[config.mk]
export PLATFORM = ihp-sg13g2
export DESIGN_NAME = data_mem_interface
export DESIGN_NICKNAME = d
export VERILOG_FILES = /design/src/rtl/data_mem_interface_pkg.sv /design/src/rtl/data_mem_interface_byte_lane_steer.sv /design/src/rtl/data_mem_interface.sv
export SDC_FILE = /design/constraint.sdc
export NUM_CORES = 1
export LEC_CHECK = 0
export BUFFER_PORTS_ARGS = -buffer_cell sg13g2_buf_4
export CAP_MARGIN = 20
export CORE_AREA = 20 20 243 246
export CTS_CLUSTER_DIAMETER = 80
export DETAILED_ROUTE_END_ITERATION = 7
export DIE_AREA = 0 0 263 266
export PLACE_DENSITY = 0.42
export SKIP_LAST_GASP = 1
export SLEW_MARGIN = 5
export SYNTH_ARGS = -nofsm -noshare
export SYNTH_HDL_FRONTEND = slang
export SYNTH_SLANG_ARGS = --single-unit
[constraint.sdc]
create_clock -name clk -period 2.8 [get_ports clk]
set_input_delay 0.56 -clock clk [delete_from_list [all_inputs] [get_ports clk]]
set_output_delay 0.56 -clock clk [all_outputs]
set_load 0.05 [all_outputs]
[src/rtl/data_mem_interface_pkg.sv]
// Shared data-memory access definitions: access-size encodings and
// load-extension mode constants, also used by the load extender.
package data_mem_interface_pkg;

  typedef enum logic [1:0] {
    SIZE_BYTE = 2'b00,
    SIZE_HALF = 2'b01,
    SIZE_WORD = 2'b10,
    SIZE_RSVD = 2'b11
  } mem_size_e;

  localparam logic EXT_UNSIGNED = 1'b0;
  localparam logic EXT_SIGNED   = 1'b1;

endpackage

[src/rtl/data_mem_interface_byte_lane_steer.sv]
// Combinational byte-lane steering: alignment check, byte enables,
// store-data replication and right-aligned, size-masked load data.
module byte_lane_steer
  import data_mem_interface_pkg::*;
(
  input  logic [1:0]  size,
  input  logic [1:0]  offset,
  input  logic [31:0] wdata,
  input  logic [31:0] rdata,
  output logic        aligned,
  output logic [3:0]  be,
  output logic [31:0] wdata_rep,
  output logic [31:0] rdata_aligned
);

  logic [31:0] rdata_shifted;

  assign rdata_shifted = rdata >> {offset, 3'b000};

  always_comb begin
    aligned       = 1'b0;
    be            = '0;
    wdata_rep     = '0;
    rdata_aligned = '0;
    case (mem_size_e'(size))
      SIZE_BYTE: begin
        aligned       = 1'b1;
        be            = 4'b0001 << offset;
        wdata_rep     = {4{wdata[7:0]}};
        rdata_aligned = {24'h0, rdata_shifted[7:0]};
      end
      SIZE_HALF: begin
        aligned       = ~offset[0];
        be            = 4'b0011 << offset;
        wdata_rep     = {2{wdata[15:0]}};
        rdata_aligned = {16'h0, rdata_shifted[15:0]};
      end
      SIZE_WORD: begin
        aligned       = (offset == 2'b00);
        be            = 4'b1111;
        wdata_rep     = wdata;
        rdata_aligned = rdata_shifted;
      end
      default: ;
    endcase
  end

endmodule

[src/rtl/data_mem_interface.sv]
// MEM-stage data-bus controller: alignment check, single outstanding
// word-addressed bus access with ack or timeout, pipeline stall control.
module data_mem_interface
  import data_mem_interface_pkg::*;
#(
  parameter int unsigned TIMEOUT = 255
) (
  input  logic        clk,
  input  logic        rst,
  input  logic        req_valid_i,
  input  logic        req_write_i,
  input  logic [31:0] req_addr_i,
  input  logic [31:0] req_wdata_i,
  input  logic [1:0]  req_size_i,
  output logic        stall_o,
  output logic        mem_req_o,
  output logic        mem_we_o,
  output logic [31:0] mem_addr_o,
  output logic [31:0] mem_wdata_o,
  output logic [3:0]  mem_be_o,
  input  logic        mem_ack_i,
  input  logic [31:0] mem_rdata_i,
  output logic [31:0] load_data_o,
  output logic        done_o,
  output logic        misalign_o,
  output logic        bus_err_o
);

  localparam int unsigned CW = $clog2(TIMEOUT + 1);

  typedef enum logic [1:0] {ST_IDLE, ST_BUSY, ST_DONE} state_e;

  state_e        state_q, state_d;
  logic [CW-1:0] cnt_q;
  logic [1:0]    size_q, off_q;
  logic [1:0]    steer_size, steer_off;
  logic          aligned;
  logic [3:0]    be;
  logic [31:0]   wdata_rep, rdata_aligned;
  logic          accept, misalign_hit, ack_hit, to_hit;

  // One steering instance serves both phases: request fields while idle,
  // latched size/offset while the access is outstanding.
  assign steer_size = (state_q == ST_IDLE) ? req_size_i      : size_q;
  assign steer_off  = (state_q == ST_IDLE) ? req_addr_i[1:0] : off_q;

  byte_lane_steer u_steer (
    .size          (steer_size),
    .offset        (steer_off),
    .wdata         (req_wdata_i),
    .rdata         (mem_rdata_i),
    .aligned       (aligned),
    .be            (be),
    .wdata_rep     (wdata_rep),
    .rdata_aligned (rdata_aligned)
  );

  assign accept       = (state_q == ST_IDLE) && req_valid_i && aligned;
  assign misalign_hit = (state_q == ST_IDLE) && req_valid_i && !aligned;
  assign ack_hit      = (state_q == ST_BUSY) && mem_ack_i;
  assign to_hit       = (state_q == ST_BUSY) && !mem_ack_i && (cnt_q == CW'(TIMEOUT - 1));

  assign stall_o = accept || (state_q == ST_BUSY);

  always_comb begin
    state_d = state_q;
    case (state_q)
      ST_IDLE: if (accept) state_d = ST_BUSY;
      ST_BUSY: if (ack_hit || to_hit) state_d = ST_DONE;
      ST_DONE: state_d = ST_IDLE;
      default: state_d = ST_IDLE;
    endcase
  end

  always_ff @(posedge clk) begin
    if (rst) begin
      state_q     <= ST_IDLE;
      cnt_q       <= '0;
      size_q      <= '0;
      off_q       <= '0;
      mem_req_o   <= 1'b0;
      mem_we_o    <= 1'b0;
      mem_addr_o  <= '0;
      mem_wdata_o <= '0;
      mem_be_o    <= '0;
      load_data_o <= '0;
      done_o      <= 1'b0;
      misalign_o  <= 1'b0;
      bus_err_o   <= 1'b0;
    end else begin
      state_q    <= state_d;
      done_o     <= ack_hit || to_hit;
      misalign_o <= misalign_hit;
      bus_err_o  <= to_hit;
      if (accept) begin
        mem_req_o   <= 1'b1;
        mem_we_o    <= req_write_i;
        mem_addr_o  <= {req_addr_i[31:2], 2'b00};
        mem_wdata_o <= wdata_rep;
        mem_be_o    <= be;
        size_q      <= req_size_i;
        off_q       <= req_addr_i[1:0];
        cnt_q       <= '0;
      end else if (state_q == ST_BUSY) begin
        cnt_q <= cnt_q + 1'b1;
        if (ack_hit) begin
          mem_req_o   <= 1'b0;
          load_data_o <= mem_we_o ? '0 : rdata_aligned;
        end else if (to_hit) begin
          mem_req_o   <= 1'b0;
          load_data_o <= '0;
        end
      end
    end
  end

endmodule

## Word level (Yosys, flattened, before mapping)

Index checks and enable logic that the tools add are counted.

| cells by class | value |
|---|---|
| $add $sub $neg | 1 |
| bitwise operators | 2 |
| reductions and logical operators | 20 |
| mux-type cells | 16 |
| eq/ne operators | 6 |
| shifts and indexed selects | 3 |

Operators with widths:

| cell | count |
|---|---|
| 32-bit one-hot mux with 3 select lines | 2 |
| 32-bit 2-to-1 mux | 3 |
| 32-bit by 5-bit right shift with 32-bit output | 1 |
| 4-bit one-hot mux with 3 select lines | 1 |
| 8-bit by 1-bit adder with 8-bit output (second input constant) | 1 |
| 8-bit == test (second input constant) | 1 |
| 2-bit 2-to-1 mux | 4 |
| 1-bit logical AND | 6 |
| 2-bit logical NOT | 3 |
| 2-bit by 1-bit == test with 1-bit output (second input constant) | 2 |
| 1-bit 2-to-1 mux | 4 |
| 2-bit one-hot mux with 2 select lines | 1 |
| 2-bit AND reduction | 2 |
| 2-bit nonzero test | 2 |
| 1-bit by 2-bit << shifter with 4-bit output (first input constant) | 1 |
| 2-bit by 2-bit << shifter with 4-bit output (first input constant) | 1 |
| 1-bit one-hot mux with 3 select lines | 1 |
| 3-bit AND reduction | 1 |
| 3-bit nonzero test | 1 |
| 2-bit == test (second input constant) | 1 |
| 1-bit logical NOT | 2 |
| 1-bit logical OR | 2 |
| 2-bit by 1-bit != test with 1-bit output (second input constant) | 1 |
| 2-bit != test (second input constant) | 1 |
| other kinds (2) | 3 |

| word-level totals | value |
|---|---|
| output and inout port bits | 106 |
| bits in registers | 117 |
| logic and storage cells | 61 |
| bits of input ports | 103 |

## Logic depth before layout (Yosys ltp)

Gate-level depths: netlist (run 1).

| depth | value |
|---|---|
| depth after elaboration | 7 |
| depth in mapped cells | 10 |
| gate-level depth less buffers | 5 |

## Modules after synthesis

From an unflattened synthesis (run 1), not the netlist that was laid out.

| unflattened totals | value |
|---|---|
| cells, all modules | 715 |
| area total of the unflattened synthesis | 11788.5 um^2 |

By module, submodules not included:

| module | sequential area each (um^2) | instances | cells each | area an instance (um^2) |
|---|---|---|---|---|
| data_mem_interface | 5731.7 | 1 | 526 | 9718.5 |
| byte_lane_steer | 0.0 | 1 | 189 | 2069.9 |

## Worst setup path after synthesis (run 1)

No wires, ideal clock.

| timing | value |
|---|---|
| kind | in2out |
| start | input port req_size_i[0] |
| end | output port stall_o |
| data required time | 2.240 ns |
| buffers on the path | 5 |
| arrival | 1.608 ns |
| path slack | 0.632 ns |
| stages on the path | 10 |
| cell sequence | buf_4 -> nand2_1 -> mux2_2 -> buf_8 -> and2_1 -> buf_2 -> o21ai_1 -> buf_8 -> buf_16 -> nand2_1 |

| between the ends | value |
|---|---|
| longest elaborated chain between the ends | 5 |
| elaborated cells on any way between the ends | 7 |
| classes of those cells | eq/ne: 2; mux: 2; reduce/logical: 3 |

RTL lines:

| what | line | source |
|---|---|---|
| from (decl) | data_mem_interface.sv:14 | `input logic [1:0] req_size_i,` |
| 2-bit 2-to-1 mux * | data_mem_interface.sv:44 | `assign steer_size = (state_q == ST_IDLE) ? req_size_i : size_q;` |
| 2-bit == test, or another cell as far along | data_mem_interface_byte_lane_steer.sv:25 | `case (mem_size_e'(size))` |
| 1-bit one-hot mux with 3 select lines * | data_mem_interface_byte_lane_steer.sv:25 |  |
| 1-bit logical AND * | data_mem_interface.sv:58 | `assign accept = (state_q == ST_IDLE) && req_valid_i && aligned;` |
| 1-bit logical OR * | data_mem_interface.sv:63 | `assign stall_o = accept \|\| (state_q == ST_BUSY);` |
| to (decl) | data_mem_interface.sv:15 | `output logic stall_o,` |

Mark *: on every way between the ends. The rest lies on a longest branch, timed or not.

## Final worst setup path (run 1)

Same ends and word-level chain as after synthesis.

==> results of run 1 <==
-- metal layers --
metal / global-route usage / share of wire / up-vias / wire (µm)
Metal5: 0 / 0 / - / 0
Metal4: 0 / 0.0078 / 0 / 283
Metal3: 0.113 / 0.45 / 44 / 16300
Metal2: 0.169 / 0.54 / 2858 / 19500
Metal1: - / - / 3329 / -
-- report_power, final --
part,internal (mW),switching (mW)
registers,2.40,0.0528
logic,0.342,0.479
clock network,1.70,0.689
-- logic make-up (layout without fill, tap and decap cells) --
logic type | count (synthesis) | in the layout | synth area share
AND/OR/NAND/NOR | 232 | 232 | 0.175
AO/OA/AOI/OAI | 172 | 172 | 0.165
buffers and inverters | 127 | 401 | 0.0932
flip-flops | 117 | 117 | 0.468
multiplexers | 50 | 50 | 0.0873
XOR/XNOR | 9 | 9 | 0.0107
other | 2 | 119 | 0.00119
-- layout make-up --
| class | instances | share of cell area |
|---|---|---|
| Clock buffer | 49 | 0.0864 |
| Clock inverter | 11 | 0.00344 |
| Inverter | 51 | 0.0160 |
| Multi-Input combinational cell | 463 | 0.308 |
| Sequential cell | 117 | 0.329 |
| Tie cell | 119 | 0.0496 |
| Timing Repair Buffer | 290 | 0.207 |
-- metrics by stage --
step           total power [mW]   util  std cells  instance area (µm²)  worst slack, ns
5_1_grt                    5.88  0.350       1100                17400            0.427
3_5_place_dp               3.30  0.319       1040                15800            0.492
6_report                   5.67  0.350       1100                17400            0.581
4_1_cts                    5.72  0.350       1100                17400            0.533
3_3_place_gp               3.30  0.319       1040                15800            0.569
2_1_floorplan              2.99      -        826                13100            0.632
-- worst paths after layout --
path	startpoint	endpoint	depth (start not counted)
worst max-delay path	req_size_i[0]	stall_o	8
worst max register to register	state_q[0]$_SDFFE_PP0P_	mem_wdata_o[11]$_SDFFE_PP0P_	8
worst min-delay path	load_data_o[14]$_SDFFE_PP0P_	load_data_o[14]$_SDFFE_PP0P_	2
worst min register to register	load_data_o[14]$_SDFFE_PP0P_	load_data_o[14]$_SDFFE_PP0P_	2
-- registers in the layout, summed over array words and instances, names as in the netlist --
signal       flops
done_o           1
misalign_o       1
mem_req_o        1
size_q           2
mem_wdata_o     32
off_q            2
mem_addr_o      30
bus_err_o        1
state_q          2
load_data_o     32
mem_be_o         4
cnt_q            8
mem_we_o         1
-- cell usage in the layout, fill, tap and decap left out, types with 6 or more instances in the layout --
cell and count:
xor2_1 6, a21oi_1 45, inv_1 62, nor2b_1 13, and4_1 13, nor2_1 17
mux2_1 41, buf_1 82, and2_1 71, tiehi 117, buf_16 16, nand3_1 46
buf_8 33, nand2_1 36, buf_4 206, mux4_1 8, o21ai_1 15, a22oi_1 42
a221oi_1 67, dfrbpq_1 117, nor3_1 12
-- worst max-delay path, stage by stage --
cell and delay [ns]:
buf_4 0.06, buf_1 0.12, nor4_1 0.21, a21o_2 0.15, and2_1 0.18, o21ai_1 0.14, nand2_1 0.09, buf_4 0.15
==> impl_metrics.toml, run 1 <==
[outcome]
status = "complete, but fails checks"
violations = "max-fanout violations"

[detailed_routing]
post-route-drc-count = 0
wl_per_cell_um = 32.8
drt_iter0_markers = 301
drt-total-wl_um = 36100
dr_total_vias = 6231
ant_nets = 0
via_per_inst = 5.66
first_pass_iters = 4

[layout]
diodes = 0
regArea_um2 = 5730
drive_gt1_frac = 0.244
finalNetCount = 1194
num-fill-cells = 3283
syn_to_final_growth_pct = 42.1
multiInputGateArea_um2 = 5360

[clock_tree]
clockRootBuffer = "buf_8"
cts-resized-gates = 0
cts_setup_buffers = 0
cts_buffers = 49
htreeDepth = 5
cts_tree = "done"
cts.sinks = 117
cts_max_path_buffers = 3
worstSkewPairLatency_ns = 0.37
hold_buffers = 0
clk_pin_slew_worst_paths_ns = 0.02

[synthesis]
synth.most_common_cell = "dfrbpq_1"
synth_common_cells = "dfrbpq_1 (117), and2_1 (71), a221oi_1 (67)"
syn-cell-area_um2 = 12200
synth_top_area_share = 0.468
synth_cell_types = 40
synth_area_leaders = "dfrbpq_1 (47%), a221oi_1 (7.9%), mux2_1 (6.1%)"
seq_area_frac_synth = 0.468
ys_seq_elements = 117
syn_avg_cell_area_um2 = 17.3
yosys.area.top_type = "dfrbpq_1"
yosysWarnings = 1
synth_flop_cell = "dfrbpq_1"
synthCells = 709

[pwr]
ir_drop_mv = 5.17
p_leak_nw = 2120
power.density_nw_per_um2 = 326

[timing]
drv_fanout = 1
setup_viol = 0
tns_ns = 0
drv_slew = 0
timing.hold.ws_ns = 0.285
final.period_utilization = 0.793
rsz0062_at_grt = "no"
hold_viol_final = 0
clock_skew_ns = 0.00408
slew_headroom = 0.809
worst_slew_pin_slew_ns = 0.478
finalCriticalPeriod_ns = 2.22
timing.fmax_ghz = 0.451

[floorplan]
core_area_um2 = 49700
start_util = 0.247
pin_count = 209
dieArea_um2 = 70000
die_w_um = 263
n_tap_cell = 0
die_height_um = 266
num_rows = 59

[global_routing]
grt_max_degree = 17
grt_pass1_wl_um = 53400
antenna_found_initial = 0
grt_pass1_vias = 7000
grt_overflow = 0
groute.usage.overall = 0.0689

[worst_setup_path]
critical_path_arrival_ns = 1.66
crit_required_ns = 2.24
critical_path_class = "in -> out"
crit_path_start_kind = "primary input"
rrSetupSlack_ns = 0.98
endpoint_kind = "output port"
worstPathMaxFanout = 6

[flow_run]
drv_cap = 0

[placement]
gp_congestion = 0.532
io_buffer_count = 206
dp_hpwl_um = 28900

[worst_hold_path]
hold_path.class = "reg -> reg"
No activity file was read; power rests on OpenSTA's default activity.
==> inputs of run 2 (changes only) <==
==> constraint.sdc (replaced) <==
create_clock -name clk -period 2.15 [get_ports clk]
set_input_delay 0.43 -clock clk [delete_from_list [all_inputs] [get_ports clk]]
set_output_delay 0.43 -clock clk [all_outputs]
set_load 0.05 [all_outputs]
==> run 2 against run 1 <==
Against the previous run:
- the flow still finishes with violations (max-fanout violations)
- combinational power grew 32%
- worst hold slack worse by 0.061 ns
- first-iteration DRC count is 10% lower
- critical path depth down 2
- die area is the same
- sequential share of layout area decreased by 0.12 points
- utilization grew 0.13 points
- register-to-register slack worse by 0.56 ns
- sequential power up 30%
- power increased by 30%
- cell count grew 0.64%
- clock power up 31%
- largest power group unchanged
- highest routed layer unchanged
==> impl_metrics.toml, run 2 (same netlist as run 1, synthesis figures left out) <==
[worst_setup_path]
cp.depth = 6
reg2reg_depth = 8
path_cells = "or2_2, mux2_1, and2_1, o21ai_1, nand2_2, buf_4"
crit_path_start_kind = "register"
path_buf_inv = 1
critical_path_arrival_ns = 1.52
endpoint_kind = "output port"
critical_path_class = "reg -> out"
path_delay_family = "simple AND/OR/NAND/NOR gates"
critical_path.max_stage_delay_ns = 0.25
crit_required_ns = 1.72
worstPathMaxFanout = 7
critical_path.slowest_cell = "dfrbpq_1"

[detailed_routing]
first_pass_iters = 4
post-route-drc-count = 0
wl_per_cell_um = 32.5
dr_total_vias = 6296
via_per_inst = 5.69
ant_nets = 0
drt-total-wl_um = 36000
drt_iter0_markers = 270
dr_wl_metal4_um = 477
wl_metal2_um = 18900
wl_metal3_um = 16600

[global_routing]
antenna_found_initial = 0
grt_max_degree = 17
grt_overflow = 0
grt_pass1_vias = 6972
grt_pass1_wl_um = 53300
groute.usage.overall = 0.0687

[timing]
setup_viol = 0
drv_fanout = 1
final.period_utilization = 0.907
finalCriticalPeriod_ns = 1.95
drv_slew = 0
rsz0062_at_grt = "no"
worst_slew_pin_slew_ns = 0.456
timing.fmax_ghz = 0.513
hold_viol_final = 0
worst_slack_ns = 0.201
tns_ns = 0
clock_skew_ns = 0.00637
slew_headroom = 0.818

[layout]
final_area_um2 = 17500
multiInputGateArea_um2 = 5360
final_common_cell = "buf_4"
num-fill-cells = 3258
layout_common_cells = "buf_4 (207), dfrbpq_1 (117), tiehi (117), buf_1 (87), and2_1 (71)"
diodes = 0
syn_to_final_growth_pct = 42.6
finalNetCount = 1201
reg_top3 = "load_data_o (32), mem_wdata_o (32), mem_addr_o (30)"
regArea_um2 = 5730
drive_gt1_frac = 0.245

[clock_tree]
htreeDepth = 5
clockRootBuffer = "buf_8"
cts_tree = "done"
cts.sinks = 117
worstSkewPairLatency_ns = 0.37
cts_buffers = 49
cts_max_path_buffers = 3
clk_pin_slew_worst_paths_ns = 0.03
hold_buffers = 0

[outcome]
violations = "max-fanout violations"
status = "complete, but fails checks"

[placement]
io_buffer_count = 206
dp_hpwl_um = 29300
gp_congestion = 0.537
postPlaceCellArea_um2 = 15900
place_ws_ns = 0.266

[worst_hold_path]
hold_path.class = "in -> reg"
hold_depth = 2

[pwr]
power.density_nw_per_um2 = 423
p_leak_nw = 2120
ir_drop_mv = 5.11

[floorplan]
core_area_um2 = 49700
start_util = 0.247
die_w_um = 263
num_rows = 59
dieArea_um2 = 70000
n_tap_cell = 0
pin_count = 209
die_height_um = 266

[flow_run]
drv_cap = 0
## run 2: cell count changes in the layout (fill, tap and decap cells not counted), sizes merged
cell / change
buf: +7
## run 2: final cells by class
type                    instances  share of cell area
inverters                      51              0.0159
tie cells                     119              0.0495
clock inverters                11             0.00343
repair buffers                297               0.210
flip-flops and latches        117               0.328
multi-input cells             463               0.307
clock buffers                  49              0.0861
## run 2: report_power, final
group	total [mW]	switching, mW	internal (mW)
registers	3.19	0.0697	3.12
clock network	3.12	0.898	2.22
logic	1.08	0.626	0.450
total	7.39	1.59	5.79
## run 2: routing by layer
layer,vias to the layer above,share of wire,GRT usage
Metal2,2910,0.53,0.167
Metal3,46,0.46,0.114
Metal5,-,0,0
Metal1,3340,-,-
Metal4,0,0.013,0
## run 2: through the flow
step	instances	hold WS, ns	power (mW)	util
CTS	1104	0.203	7.44	0.351
finish	1107	0.224	7.39	0.352
global route	1107	0.206	7.66	0.352
global placement	1044	0.286	4.31	0.320
floorplan	826	0.311	3.89	-
detailed placement	1044	0.283	4.30	0.320
## run 2: worst paths after layout
path         slack, ns                           end                    startpoint
max               0.20                       stall_o       state_q[0]$_SDFFE_PP0P_
min               0.22          bus_err_o$_SDFF_PP0_                     mem_ack_i
max reg2reg       0.42    mem_addr_o[6]$_SDFFE_PP0P_       state_q[0]$_SDFFE_PP0P_
min reg2reg       0.29  load_data_o[14]$_SDFFE_PP0P_  load_data_o[14]$_SDFFE_PP0P_
## run 2: timing repair
action,4_1_cts,5_1_grt
hold endpoints to repair,0,0
setup buffers,0,3
endpoints found under the setup margin,0,1
gates resized for setup,0,1
